--- src/rtl/mips_pkg.sv ---
// Shared definitions for the unified-memory arbiter: FSM encoding and default limits.
package mips_pkg;

    typedef enum logic [1:0] {
        IDLE    = 2'd0,
        IF_BUSY = 2'd1,
        DM_BUSY = 2'd2,
        DONE    = 2'd3
    } arb_state_t;

    localparam int MAX_DM_BURST_DEFAULT = 4;
    localparam int TIMEOUT_DEFAULT      = 255;
    localparam int WAIT_CNT_W           = 16;

endpackage

--- src/rtl/arb_wait_counter.sv ---
// Clearable wait counter used to bound how long the arbiter waits for mem_ack.
module arb_wait_counter
    import mips_pkg::*;
#(
    parameter int W = WAIT_CNT_W
) (
    input  logic         clk,
    input  logic         reset,
    input  logic         clr,
    input  logic         inc,
    output logic [W-1:0] count
);

    logic [W-1:0] count_reg;

    // Saturates rather than wrapping so a stuck count can never alias a small value.
    always_ff @(posedge clk or posedge reset) begin
        if (reset) begin
            count_reg <= '0;
        end else if (clr) begin
            count_reg <= '0;
        end else if (inc && (count_reg != '1)) begin
            count_reg <= count_reg + 1'b1;
        end
    end

    assign count = count_reg;

endmodule

--- src/rtl/mem_arbiter.sv ---
// Arbitrates instruction fetch and data load/store onto one single-port memory,
// favouring data accesses but bounding data bursts so a pending fetch cannot starve.
module mem_arbiter
    import mips_pkg::*;
#(
    parameter int MAX_DM_BURST = MAX_DM_BURST_DEFAULT,
    parameter int TIMEOUT      = TIMEOUT_DEFAULT
) (
    input  logic        clk,
    input  logic        reset,
    input  logic        if_req,
    input  logic [31:0] if_addr,
    output logic        if_ready,
    output logic [31:0] if_rdata,
    input  logic        dm_req,
    input  logic        dm_we,
    input  logic [31:0] dm_addr,
    input  logic [31:0] dm_wdata,
    output logic        dm_ready,
    output logic [31:0] dm_rdata,
    output logic        mem_en,
    output logic        mem_we,
    output logic [31:0] mem_addr,
    output logic [31:0] mem_wdata,
    input  logic [31:0] mem_rdata,
    input  logic        mem_ack,
    output logic        err
);

    localparam int BW = $clog2(MAX_DM_BURST + 1);
    localparam logic [BW-1:0]         BURST_MAX = BW'(MAX_DM_BURST);
    localparam logic [WAIT_CNT_W-1:0] WAIT_LAST = WAIT_CNT_W'(TIMEOUT - 1);

    arb_state_t          state_reg;
    logic [BW-1:0]       burst_cnt_reg;
    logic [WAIT_CNT_W-1:0] wait_cnt;
    logic                busy;
    logic                dm_win;
    logic                timeout;

    assign busy    = (state_reg == IF_BUSY) || (state_reg == DM_BUSY);
    assign dm_win  = dm_req && (!if_req || (burst_cnt_reg < BURST_MAX));
    // The count reaches TIMEOUT on the edge that ends the TIMEOUT-th ack-less busy cycle.
    assign timeout = (wait_cnt == WAIT_LAST);

    arb_wait_counter #(
        .W(WAIT_CNT_W)
    ) u_wait_counter (
        .clk   (clk),
        .reset (reset),
        .clr   (state_reg == IDLE),
        .inc   (busy && !mem_ack),
        .count (wait_cnt)
    );

    always_ff @(posedge clk or posedge reset) begin
        if (reset) begin
            state_reg     <= IDLE;
            burst_cnt_reg <= '0;
            mem_en        <= 1'b0;
            mem_we        <= 1'b0;
            mem_addr      <= '0;
            mem_wdata     <= '0;
            if_ready      <= 1'b0;
            dm_ready      <= 1'b0;
            err           <= 1'b0;
            if_rdata      <= '0;
            dm_rdata      <= '0;
        end else begin
            if_ready <= 1'b0;
            dm_ready <= 1'b0;
            err      <= 1'b0;
            case (state_reg)
                IDLE: begin
                    if (dm_win) begin
                        state_reg <= DM_BUSY;
                        mem_en    <= 1'b1;
                        mem_we    <= dm_we;
                        mem_addr  <= dm_addr;
                        mem_wdata <= dm_wdata;
                        // Only bursts that hold off a waiting fetch are counted.
                        if (if_req && (burst_cnt_reg < BURST_MAX)) begin
                            burst_cnt_reg <= burst_cnt_reg + 1'b1;
                        end
                    end else if (if_req) begin
                        state_reg     <= IF_BUSY;
                        mem_en        <= 1'b1;
                        mem_we        <= 1'b0;
                        mem_addr      <= if_addr;
                        mem_wdata     <= '0;
                        burst_cnt_reg <= '0;
                    end
                end
                IF_BUSY, DM_BUSY: begin
                    if (mem_ack || timeout) begin
                        state_reg <= DONE;
                        mem_en    <= 1'b0;
                        mem_we    <= 1'b0;
                        err       <= !mem_ack;
                        if (state_reg == IF_BUSY) begin
                            if_ready <= 1'b1;
                            if_rdata <= mem_ack ? mem_rdata : '0;
                        end else begin
                            dm_ready <= 1'b1;
                            if (!mem_ack) begin
                                dm_rdata <= '0;
                            end else if (!mem_we) begin
                                dm_rdata <= mem_rdata;
                            end
                        end
                    end
                end
                DONE: begin
                    state_reg <= IDLE;
                end
                default: begin
                    state_reg <= IDLE;
                end
            endcase
        end
    end

endmodule
--- config.mk ---
export PLATFORM = ihp-sg13g2
export DESIGN_NAME = mem_arbiter
export DESIGN_NICKNAME = d
export VERILOG_FILES = /design/src/rtl/mips_pkg.sv /design/src/rtl/arb_wait_counter.sv /design/src/rtl/mem_arbiter.sv
export SDC_FILE = /design/constraint.sdc
export NUM_CORES = 1
export LEC_CHECK = 0
export ABC_CLOCK_PERIOD_IN_PS = 10900
export BUFFER_PORTS_ARGS = -buffer_cell sg13g2_buf_4
export CORE_ASPECT_RATIO = 0.9
export CORE_MARGIN = 17
export CORE_UTILIZATION = 33
export CTS_CLUSTER_DIAMETER = 50
export CTS_CLUSTER_SIZE = 6
export DETAILED_ROUTE_END_ITERATION = 12
export GPL_TIMING_DRIVEN = 0
export PLACE_DENSITY_LB_ADDON = 0.05
export SLEW_MARGIN = 10
export SYNTH_ARGS = -nofsm -noshare
export SYNTH_HDL_FRONTEND = slang
export SYNTH_SLANG_ARGS = --single-unit
--- constraint.sdc ---
create_clock -name clk -period 10.9 [get_ports clk]
set_input_delay 2.18 -clock clk [delete_from_list [all_inputs] [get_ports clk]]
set_output_delay 2.18 -clock clk [all_outputs]
set_load 0.01 [all_outputs]
Yosys cells after proc, flatten, opt, wreduce, memory -nomap -nowiden --
Cells that the tools add are included. W data, S select, Z words.
Storage, ports and cells: input bits 134, register bits after elaboration 154, word-level logic and storage cells 76
Operators by class: reductions and logical operators 20, bitwise operators 1, equal/unequal tests 9, $add $sub $neg 2, magnitude comparators 1, mux-type cells 31
Operators by type and width (count):
- $mux W32 | 7
- $mux W16 | 2
- $add A16 B1 Y16 const B | 1
- $eq A16 B8 Y1 const B | 1
- $ne A16 B16 Y1 const B | 1
- $mux W1 | 13
- $mux W3 | 3
- $reduce_and A3 Y1 | 3
- $mux W2 | 3
- $pmux W2 S3 | 1
- $reduce_bool A2 Y1 | 3
- $eq A2 B2 Y1 const B | 2
- $logic_and A1 B1 Y1 | 4
- $ne A2 B2 Y1 const B | 2
- $pmux W1 S2 | 2
- $reduce_and A2 Y1 | 2
- $reduce_and A4 Y1 | 1
- $add A3 B1 Y3 const B | 1
- $logic_or A1 B1 Y1 | 3
- $lt A3 B3 Y1 const B | 1
- $ne A3 B3 Y1 const B | 1
- $eq A2 B1 Y1 const B | 1
- $logic_not A1 Y1 | 2
- $logic_not A2 Y1 | 1
- other kinds (3) | 3

Longest topological paths before layout --
Gate-level depths: netlist (run 1).
depth after elaboration 6, gate-level depth with buffers 10

By module --
From an unflattened synthesis (run 1), not the netlist that was laid out.
Unflattened totals: cells, all modules 694, area total of the unflattened synthesis 12898.0 sq um
By module, submodules not included:
- mem_arbiter | cells each 597, instances 1, area each 11335.8 sq um, seq. area each 6760.5 sq um
- arb_wait_counter | cells each 97, instances 1, area each 1562.2 sq um, seq. area each 783.8 sq um

Worst setup path after synthesis (run 1) --
No wires, ideal clock.
path type input to register, from input if_req, to register mem_addr[0], path slack 8.005 ns, stages 7, library setup time 0.123 ns, required time 10.777 ns, path buffers 2, arrival 2.772 ns, cell sequence nand2_1 > and2_1 > buf_1 > buf_1 > and2_1 > a21oi_1 > a21oi_1
On the way: longest elaborated chain between the ends 5, elaborated cells between the ends (all ways) 6
Ends and longest elaborated chain:
- start, declared | line mem_arbiter.sv:11 | input logic if_req,
- $logic_not A1 Y1 | line mem_arbiter.sv:42 | assign dm_win = dm_req && (!if_req || (burst_cnt_reg < BURST_MAX));
- $logic_or A1 B1 Y1 | line mem_arbiter.sv:42
- $logic_and A1 B1 Y1 | line mem_arbiter.sv:42
- $reduce_bool A2 Y1 (no line)
- $reduce_and A2 Y1 (no line)
- end signal, assigned | line mem_arbiter.sv:79 | mem_addr <= dm_addr;
- end signal, assigned | line mem_arbiter.sv:89 | mem_addr <= if_addr;
- end, declared | line mem_arbiter.sv:23 | output logic [31:0] mem_addr,
Several ways; a longest one is shown, not always the timed one. A chain may end at the register's enable or synchronous reset.

Worst setup path in the final report (run 1) --
from input if_req, to register mem_addr[22]
The elaborated chain is that of the path after synthesis.

==> impl_results.md, run 1 <==
- I/O Buffers: 266
- Cell Int Power: 1.90 mW
- DR pass1 iterations: 4
- Fmax: 0.314 GHz
- Syn Area/Cell: 18.6 um^2
- Synth top area share: 58.9%
- Post-Synthesis Cells: 690
- Iteration-0 DRC Markers: 208
- Run status: finished with violations
- Leak: 1340 nW
- Core outline area: 37500 um^2
- CP bufs+invs: 7
- WL per Instance: 31.6 um
- WHS Path Cells: 2
- Initial antenna violation count: 0
- Cell variety after synth: 33
- Synth area leaders: dfrbpq_1, a21o_1, and2_1
- Root Buffer Master: buf_8
- CTS tree: done
- Seq pwr share: 46.4%
- Clk_skew: 0.00548 ns
- Layout area overhead: 45.9%
- Tap cells: 0
- Largest net degree at the start of global routing: 17
- All-Layer GR Usage: 8.57%
- Worst Max-Slew Pin Slew: 0.301 ns
- Syn_nets: 824
- Violated checks: max-fanout violations
- Crit path from: if_req
- Die area: 53400 um^2
- CP Launch Type: primary input
- Post-route DRC: 0
- Routability-driven placement congestion ratio: 0.581
- Worst setup EP type: flop
- Clock slew seen by the registers of the worst setup and hold paths: 0.03 ns
- Worst path top cell family by delay: buffers and inverters
- P per Cell Area: 133 nW/um^2
- Via count: 5990
- CP required: 11.14 ns
- Worst Reg-to-Reg Cells: 13
- Max-cap viol count: 0
- Synth Register Bits: 154
- Post-route ant nets: 0
- Worst path slowest cell: buf_1
- CTS Hold Bufs: 0
- Reg2Reg Launch Point: state_reg[0]
- Yosys top cell by area: dfrbpq_1
- Max Slew Vio Count: 0
- Min-Delay Path Class: reg2reg
- Global-route wire length before repair: 50900 um
- # H-tree levels: 5
- Final wirelength: 34000 um
- Die extent in y: 221 um
- WP data arrival: 3.43 ns
- Share of cells above drive strength 1: 33.2%
- # resized after CTS: 0
- Later-pin clock latency in the skew report: 0.37 ns
- CTS buffer count: 49
- Clock power frac: 25.5%
- Crit path depth: 11
- Row cnt: 48
- Switching power: 587 uW
- CP dominant cell by count: buf_1
- Sequential area share after synthesis: 58.9%
- Crit Path Max Fanout: 8
- Hold Startpoint: mem_wdata[31]
- Max-fanout violation count: 1
- Worst path cell trace: buf_4, nand2_1, buf_4, buf_1, nand2_1, buf_8, buf_1, buf_2, buf_1, nor2_1, a21oi_1
- N_diodes: 0
- Post-DP HPWL: 27500 um
- Slew headroom: 88.0%
- Setup CP Type: in2reg
- Die width: 242 um
- Switching Fraction: 23.6%
- Max clock buf depth: 3
- Maximum vdd ir drop: 1.84 mV
- Final Cycle Share: 29.2%
- Cell Area, Synth: 12800 um^2
- Min cycle time layout: 3.18 ns
- Ports: 267
- Endpoints failing setup: 0
- Overall power: 2.49 mW
- Unrepaired setup endpoints after global routing: no
- Setup_tns: 0 ns
- Post-CTS Setup Bufs: 0
- Yosys warns: 1
- Largest stage delay on the critical path: 0.18 ns
- Vias in the first global route: 6753
- Hold Fails Final Rpt: 0
- Total Nets Final: 1207
- Clk sinks: 154
- Combinational group share of total power: 28.0%
- Vias per inst: 5.56
- Initial Utilization: 34.1%
- Congestion Overflow GR: 0
-- layout make-up --
| cell class | count | area, um^2 |
|---|---|---|
| clock inverter | 6 | 32.7 |
| inverter | 39 | 212 |
| multi-input combinational | 442 | 4310 |
| sequential | 154 | 7540 |
| timing repair buffer | 332 | 4340 |
| buffer | 55 | 737 |
| fill | 2158 | 18900 |
| clock buffer | 49 | 1500 |
-- synth_stat cells --
master,n
nand2b_2,1
or3_1,1
nor2_1,47
nand4_1,4
buf_2,19
buf_8,7
and2_2,1
and3_1,2
nor4_1,3
and4_2,1
xnor2_1,3
o21ai_1,48
dfrbpq_1,154
nor4_2,1
xor2_1,3
or2_1,5
nand2_1,12
and2_1,99
nor2b_1,1
nand2_2,1
and4_1,6
a21oi_2,3
a21oi_1,72
a21o_1,71
nand2b_1,4
mux2_1,1
inv_1,39
nand3_1,45
buf_4,5
nand3b_1,1
buf_16,4
buf_1,20
nor3_1,6
-- power groups by stage --
stage	clock, mW	combinational [mW]	sequential [mW]
detailed placement	0	0.714	1.16
global placement	0	0.690	1.17
CTS	0.643	0.715	1.16
global route	0.669	0.767	1.17
floorplan	0	0.265	1.19
finish	0.634	0.697	1.15
-- worst min-delay path, delay by kind of cell (launching register included) --
family,cells,cell delay (ns)
AOI/OAI and AO/OA,1,0.04
DFF,1,0.18
and+or+nand+nor,1,0.04
-- cells by family (layout without fill, tap and decap cells) --
| kind of cell | count (synthesis) | in the layout | synth area share [%] |
|---|---|---|---|
| AO/OA/AOI/OAI | 194 | 194 | 15.9 |
| XOR/XNOR | 6 | 6 | 0.680 |
| buffers and inverters | 94 | 481 | 7.41 |
| flip-flops | 154 | 154 | 58.9 |
| multiplexers | 1 | 1 | 0.142 |
| AND/OR/NAND/NOR | 241 | 241 | 16.9 |
-- worst paths after layout --
kind,end,slack (ns)
max,mem_addr[22],7.72
min,mem_wdata[31],0.29
max reg2reg,mem_addr[13],9.12
min reg2reg,mem_wdata[31],0.29
max in group asynchronous,dm_rdata[29],7.89
min in group asynchronous,mem_wdata[14],2.31
-- through the flow --
stage	utilization, %	hold WS, ns	cells	cell area (um^2)	setup slack, ns
after floorplan	-	0.272	690	12800	5.89
after global placement	44.4	0.280	956	16700	4.52
after detailed placement	45.7	0.285	1022	17100	7.29
after CTS	49.8	0.293	1077	18700	7.69
after global routing	49.8	0.300	1077	18700	7.55
final	49.8	0.288	1077	18700	7.72
-- routing by layer --
layer / vias to the layer above / wire length [um] / global-route usage (%)
Metal5: - / 0 / 0
Metal4: 0 / 168 / 0
Metal3: 14 / 17200 / 15.3
Metal2: 2757 / 16700 / 19.4
Metal1: 3219 / - / -
-- placed cells by master (no fill, tap or decap), types with 5 or more instances in the layout --
cell type	Yosys	final
nand3_1	45	45
nor2_1	47	47
dfrbpq_1	154	154
o21ai_1	48	48
and4_1	6	6
buf_8	7	40
buf_4	5	271
inv_1	39	45
buf_2	19	19
nor3_1	6	6
a21oi_1	72	72
a21o_1	71	71
or2_1	5	5
buf_1	20	86
and2_1	99	99
buf_16	4	20
nand2_1	12	12
(Power assumes the default switching activity.)
==> run 2: changes to the inputs <==
--- a/config.mk
+++ b/config.mk
@@ -5,7 +5,7 @@
 export SDC_FILE = /design/constraint.sdc
 export NUM_CORES = 1
 export LEC_CHECK = 0
-export ABC_CLOCK_PERIOD_IN_PS = 10900
+export ABC_CLOCK_PERIOD_IN_PS = 2660
 export BUFFER_PORTS_ARGS = -buffer_cell sg13g2_buf_4
 export CORE_ASPECT_RATIO = 0.9
 export CORE_MARGIN = 17
==> constraint.sdc (replaced) <==
create_clock -name clk -period 2.66 [get_ports clk]
set_input_delay 0.532 -clock clk [delete_from_list [all_inputs] [get_ports clk]]
set_output_delay 0.532 -clock clk [all_outputs]
set_load 0.01 [all_outputs]
==> run 2 against run 1 <==
- the run still ends with max-fanout violations unresolved
- combinational power rose to 4.1 times the previous value
- global-route usage down 0.12 points
- largest cell class unchanged
- routed wire length down 0.67%
- power rose to 4.1 times the previous value
- die area unchanged
- critical path type is now reg2reg
- via count about the same
- final cell count unchanged
- highest routed layer unchanged
==> impl_results.md, run 2 (same netlist as run 1, synthesis figures left out) <==
- Post-CTS Setup Bufs: 0 (unchanged)
- Final Cycle Share: 74.1%
- DR pass1 iterations: 4 (unchanged)
- Core outline area: 37500 um^2 (unchanged)
- Hold Slack: 0.290 ns (was 0.288 ns)
- Max-fanout violation count: 1 (unchanged)
- Vias per inst: 5.57 (was 5.56)
- All-Layer GR Usage: 8.44% (was 8.57%)
- WL per Instance: 31.4 um (was 31.6 um)
- Post-DP HPWL: 27300 um (was 27500 um)
- Most frequent cells in the layout: buf_4, dfrbpq_1, and2_1 (unchanged)
- Die extent in y: 221 um (unchanged)
- N_diodes: 0 (unchanged)
- Die area: 53400 um^2 (unchanged)
- Overall power: 10.2 mW (was 2.49 mW)
- Ports: 267 (unchanged)
- Unrepaired setup endpoints after global routing: no (unchanged)
- Via count: 5995 (was 5990)
- Later-pin clock latency in the skew report: 0.37 ns (about the same)
- Routability-driven placement congestion ratio: 0.576 (was 0.581)
- Endpoints failing setup: 0 (unchanged)
- Crit Path Max Fanout: 8 (unchanged)
- Final wirelength: 33800 um (was 34000 um)
- Initial antenna violation count: 0 (unchanged)
- Finished Cell Area: 18700 um^2 (about the same)
- Global-route wire length before repair: 50400 um (was 50900 um)
- Worst setup EP type: flop (unchanged)
- Clock slew seen by the registers of the worst setup and hold paths: 0.03 ns (about the same)
- Initial Utilization: 34.1% (unchanged)
- Row cnt: 48 (unchanged)
- CTS buffer count: 49 (unchanged)
- I/O Buffers: 266 (unchanged)
- CP required: 2.90 ns (was 11.14 ns)
- Max clock buf depth: 3 (unchanged)
- Max Slew Vio Count: 0 (unchanged)
- Violated checks: max-fanout violations (unchanged)
- Min-Delay Path Class: reg2reg (unchanged)
- Clk_skew: 0.00453 ns (was 0.00548 ns)
- Final design utilization: 49.8% (about the same)
- Clk sinks: 154 (unchanged)
- Setup CP Type: reg2reg (was in2reg)
- Tap cells: 0 (unchanged)
- Iteration-0 DRC Markers: 236 (was 208)
- Total Nets Final: 1207 (unchanged)
- Setup_tns: 0 ns (unchanged)
- Post-route ant nets: 0 (unchanged)
- CTS tree: done (unchanged)
- Metal3 WL: 17300 um (was 17200 um)
- Vias in the first global route: 6691 (was 6753)
- Root Buffer Master: buf_8 (unchanged)
- Share of cells above drive strength 1: 33.3% (was 33.2%)
- Congestion Overflow GR: 0 (unchanged)
- Fmax: 0.507 GHz
- CP Launch Type: flop (was primary input)
- Dpl cell area: 17100 um^2 (about the same)
- Leak: 1330 nW (was 1340 nW)
- Filler cell count: 2194 (was 2158)
- Largest net degree at the start of global routing: 17 (unchanged)
- Min cycle time layout: 1.97 ns
- # resized after CTS: 0 (unchanged)
- Run status: finished with violations (unchanged)
- Hold Fails Final Rpt: 0 (unchanged)
- Wire length on Metal2: 16500 um (was 16700 um)
- Maximum vdd ir drop: 14.2 mV (was 1.84 mV)
- Wire length on Metal4: 80 um (was 168 um)
- Layout area overhead: 45.9% (about the same)
- Max-cap viol count: 0 (unchanged)
- Most common cell after layout, fill and taps aside: buf_4 (unchanged)
- CTS Hold Bufs: 0 (unchanged)
- WP data arrival: 2.21 ns (was 3.43 ns)
- Worst Max-Slew Pin Slew: 0.298 ns (was 0.301 ns)
- Slew headroom: 88.1% (was 88.0%)
- Die width: 242 um (unchanged)
- Post-route DRC: 0 (unchanged)
- # H-tree levels: 5 (unchanged)
- P per Cell Area: 545 nW/um^2 (was 133 nW/um^2)
-- run 2: cell types whose count changed in the layout (fill, tap and decap cells not counted) --
cell / change
inv_1: -1
inv_2: +1
-- run 2: path summary, 6_finish.rpt --
kind	start	end	slack, ns	depth (start not counted)
setup / recovery	state_reg[0]	mem_addr[14]	0.69	14
hold / removal	mem_wdata[21]	mem_wdata[21]	0.29	2
setup reg to reg	state_reg[0]	mem_addr[14]	0.69	14
hold reg to reg	mem_wdata[21]	mem_wdata[21]	0.29	2
max in group asynchronous	reset	mem_addr[23]	1.47	5
min in group asynchronous	reset	mem_addr[8]	0.60	3
-- run 2: per-stage QoR --
| step | instances | setup slack, ns |
|---|---|---|
| CTS | 1077 | 0.638 |
| finish | 1077 | 0.688 |
| floorplan | 690 | 0.583 |
| global route | 1077 | 0.434 |
| global placement | 956 | -0.153 |
| detailed placement | 1022 | 0.646 |
-- run 2: routing by layer --
layer / GRT usage [%] / vias up / part of all wire [%]
Metal3: 15.3 / 18 / 51
Metal1: - / 3208 / -
Metal5: 0 / - / 0
Metal2: 18.7 / 2769 / 49
Metal4: 0 / 0 / 0.24
-- run 2: where the power goes --
part | switching, mW | total, mW | internal (mW)
clock | 0.796 | 2.59 | 1.79
combinational | 1.29 | 2.86 | 1.57
sequential | 0.310 | 4.73 | 4.42
-- run 2: area by class of cell --
| cell class | count | area (um^2) | share of cell area, % |
|---|---|---|---|
| Clock buffer | 49 | 1500 | 8.05 |
| Clock inverter | 6 | 32.7 | 0.175 |
| Timing Repair Buffer | 332 | 4340 | 23.2 |
| Sequential cell | 154 | 7540 | 40.4 |
| Multi-Input combinational cell | 442 | 4310 | 23.1 |
| Buffer | 55 | 737 | 3.94 |
| Inverter | 39 | 214 | 1.15 |
-- run 2: critical path, cell delays in order, from the launching register on --
cell and delay [ns]:
dfrbpq_1 0.18, buf_8 0.08, nor2_1 0.07, buf_4 0.11, buf_1 0.18, nand2_1 0.09
buf_4 0.10, buf_1 0.16, nand2_1 0.14, buf_8 0.11, buf_1 0.16, buf_2 0.14
buf_1 0.18, nor2_1 0.06, a21oi_1 0.08
==> run 3: changes to the inputs <==
--- a/config.mk
+++ b/config.mk
@@ -5,7 +5,7 @@
 export SDC_FILE = /design/constraint.sdc
 export NUM_CORES = 1
 export LEC_CHECK = 0
-export ABC_CLOCK_PERIOD_IN_PS = 2660
+export ABC_CLOCK_PERIOD_IN_PS = 1600
 export BUFFER_PORTS_ARGS = -buffer_cell sg13g2_buf_4
 export CORE_ASPECT_RATIO = 0.9
 export CORE_MARGIN = 17
==> constraint.sdc (replaced) <==
create_clock -name clk -period 1.6 [get_ports clk]
set_input_delay 0.32 -clock clk [delete_from_list [all_inputs] [get_ports clk]]
set_output_delay 0.32 -clock clk [all_outputs]
set_load 0.01 [all_outputs]
==> run 3 against run 2 <==
- critical endpoint is now if_rdata[19]
- largest power group unchanged
- critical path depth down 5
- register-to-register slack worse by 0.59 ns
- sequential share of layout area down 0.32 points
- the flow still finishes with violations (max-fanout violations)
- first-iteration DRC count down 12%
- critical path type unchanged
- clock power up 66%
- sequential power up 66%
- setup slack worse by 0.59 ns
- hold slack worse by 0.17 ns
==> impl_results.md, run 3 (same netlist as run 1, synthesis figures left out) <==
- Iteration-0 DRC Markers: 207 (was 236)
- Pre-CTS WS: -0.390 ns (was 0.646 ns)
- GR peak layer: Metal2 (unchanged)
- Fmax: 0.667 GHz (was 0.507 GHz)
- CP bufs+invs: 4 (was 9)
- Die width: 242 um (unchanged)
- Slew headroom: 88.2% (was 88.1%)
- DR pass1 iterations: 4 (unchanged)
- Endpoints failing setup: 0 (unchanged)
- WL per Instance: 31.1 um (was 31.4 um)
- Post-DP HPWL: 27300 um (about the same)
- Worst path cell trace: buf_16, nor4_2, and4_2, a21oi_2, or2_1, buf_8, buf_16, buf_2, a21o_1 (was buf_8, nor2_1, buf_4, buf_1, nand2_1, buf_4, buf_1, nand2_1, buf_8, buf_1, buf_2, buf_1, nor2_1, a21oi_1)
- Final wirelength: 33600 um (was 33800 um)
- Total Nets Final: 1208 (was 1207)
- Cell Int Power: 13.1 mW (was 7.77 mW)
- Dpl cells: 1023 (was 1022)
- Min cycle time layout: 1.50 ns (was 1.97 ns)
- Finished Cell Area: 18800 um^2 (was 18700 um^2)
- Max clock buf depth: 3 (unchanged)
- Run status: finished with violations (unchanged)
- Largest stage delay on the critical path: 0.24 ns (was 0.18 ns)
- Setup ws final: 0.102 ns (was 0.688 ns)
- Die extent in y: 221 um (unchanged)
- CTS Hold Bufs: 0 (unchanged)
- Switching power: 4.00 mW (was 2.40 mW)
- Combinational group share of total power: 28.7% (was 28.1%)
- Most common cell after layout, fill and taps aside: buf_4 (unchanged)
- Min-Delay Path Class: in2reg (was reg2reg)
- Worst setup EP type: flop (unchanged)
- GR Util Metal4: 0% (unchanged)
- Final Cycle Share: 93.6% (was 74.1%)
- Via count: 6010 (was 5995)
- # H-tree levels: 5 (unchanged)
- Hold Fails Final Rpt: 0 (unchanged)
- Row cnt: 48 (unchanged)
- Seq pwr share: 46.1% (was 46.5%)
- Reg2reg setup slack: 0.10 ns (was 0.69 ns)
- Post-route DRC: 0 (unchanged)
- CP Launch Type: flop (unchanged)
- Most frequent cells in the layout: buf_4, dfrbpq_1, and2_1 (unchanged)
- Worst Reg-to-Reg Cells: 9 (was 14)
- Fin cells: 1078 (was 1077)
- Global-route wire length before repair: 50400 um (about the same)
- Post-route ant nets: 0 (unchanged)
- Violated checks: max-fanout violations (unchanged)
- I/O Buffers: 266 (unchanged)
- Vias in the first global route: 6724 (was 6691)
- CP required: 1.85 ns (was 2.90 ns)
- Leak: 1330 nW (about the same)
- P per Cell Area: 906 nW/um^2 (was 545 nW/um^2)
- Vias per inst: 5.58 (was 5.57)
- Congestion Overflow GR: 0 (unchanged)
- Tap cells: 0 (unchanged)
- Ports: 267 (unchanged)
- Max Slew Vio Count: 0 (unchanged)
- Switching Fraction: 23.4% (was 23.6%)
- Clock slew seen by the registers of the worst setup and hold paths: 0.03 ns (about the same)
- Reg2Reg Launch Point: u_wait_counter.count[8] (was state_reg[0])
- CTS tree: done (unchanged)
- Overall power: 17.1 mW (was 10.2 mW)
- Initial Utilization: 34.1% (unchanged)
- Setup CP Type: reg2reg (unchanged)
- Post-CTS Setup Bufs: 0 (unchanged)
- Worst Max-Slew Pin Slew: 0.296 ns (was 0.298 ns)
- N_diodes: 0 (unchanged)
- Share of cells above drive strength 1: 35.2% (was 33.3%)
- Core outline area: 37500 um^2 (unchanged)
- Clk_skew: 0.00424 ns (was 0.00453 ns)
- Metal3 Track Usage GR: 15.7% (was 15.3%)
- Dpl cell area: 17200 um^2 (was 17100 um^2)
- Crit Path Max Fanout: 8 (unchanged)
- RR Endpoint: if_rdata[19] (was mem_addr[14])
- Max-fanout violation count: 1 (unchanged)
- CP dominant cell by count: buf_16 (was buf_1)
- Worst path top cell family by delay: simple AND/OR/NAND/NOR gates (was buffers and inverters)
- Layout area overhead: 47.1% (was 45.9%)
- Clock power frac: 25.2% (was 25.4%)
- Hold Startpoint: dm_wdata[1] (was mem_wdata[21])
- Root Buffer Master: buf_8 (unchanged)
- All-Layer GR Usage: 8.43% (was 8.44%)
- Worst path slowest cell: and4_2 (was dfrbpq_1)
- Max-cap viol count: 0 (unchanged)
- Hold Slack: 0.120 ns (was 0.290 ns)
- Maximum vdd ir drop: 30.3 mV (was 14.2 mV)
- Unrepaired setup endpoints after global routing: no (unchanged)
- Routability-driven placement congestion ratio: 0.569 (was 0.576)
- Die area: 53400 um^2 (unchanged)
- Largest net degree at the start of global routing: 17 (unchanged)
- Clk sinks: 154 (unchanged)
- Initial antenna violation count: 0 (unchanged)
- WP data arrival: 1.75 ns (was 2.21 ns)
- CTS buffer count: 49 (unchanged)
- GR Util Metal2: 18.2% (was 18.7%)
- Later-pin clock latency in the skew report: 0.37 ns (about the same)
- Hold path endpoint: mem_wdata[1] (was mem_wdata[21])
- WHS Path Cells: 3 (was 2)
## run 3: cell count changes in the layout (fill, tap and decap cells not counted), sizes merged
cell,delta
buf,+1
## run 3: power by group through the flow
stage / Combinational [mW] / Sequential [mW] / Clock [mW]
global placement: 4.67 / 7.89 / 0
floorplan: 1.80 / 8.08 / 0
detailed placement: 4.84 / 7.91 / 0
global route: 5.36 / 8.00 / 4.54
finish: 4.90 / 7.87 / 4.30
CTS: 4.88 / 7.88 / 4.36
## run 3: tightest hold or removal path, cell delays in order
cell and delay (ns):
buf_4 0.06, inv_1 0.03, o21ai_1 0.05
## run 3: final cells by class
type                            count  area, um^2
Sequential cell                   154        7540
Fill cell                        2161       18700
Clock buffer                       49        1500
Timing Repair Buffer              333        4450
Clock inverter                      6        32.7
Inverter                           39         218
Multi-Input combinational cell    442        4310
Buffer                             55         766
## run 3: worst max-delay path by stage
stage	startpoint	endpoint	slack, ns	depth (start not counted)
3_3_place_gp	reset	dm_rdata[8]	-0.06	2
5_1_grt	state_reg[0]	mem_addr[11]	0.007	14
3_5_place_dp	state_reg[0]	mem_addr[11]	-0.39	14
4_1_cts	state_reg[0]	mem_addr[11]	0.02	14
6_report	u_wait_counter.count[8]	if_rdata[19]	0.10	9
2_1_floorplan	u_wait_counter.count[8]	if_rdata[14]	0.39	8
## run 3: metrics by stage
stage,util [%],setup TNS [ns]
floorplan,-,0
global placement,44.4,-3.34
detailed placement,45.7,-10.79
CTS,49.9,0
global route,50.2,0
finish,50.2,0
## run 3: routing by layer
layer   up-vias  routed length [um]
Metal5        -                   0
Metal4        0                 250
Metal3       32               17400
Metal2     2760               15900
Metal1     3218                   -
## run 3: what timing repair did
| item | CTS | global route |
|---|---|---|
| gates cloned | 0 | 0 |
| gates resized for setup | 12 | 21 |
| setup endpoints to repair | 60 | 90 |
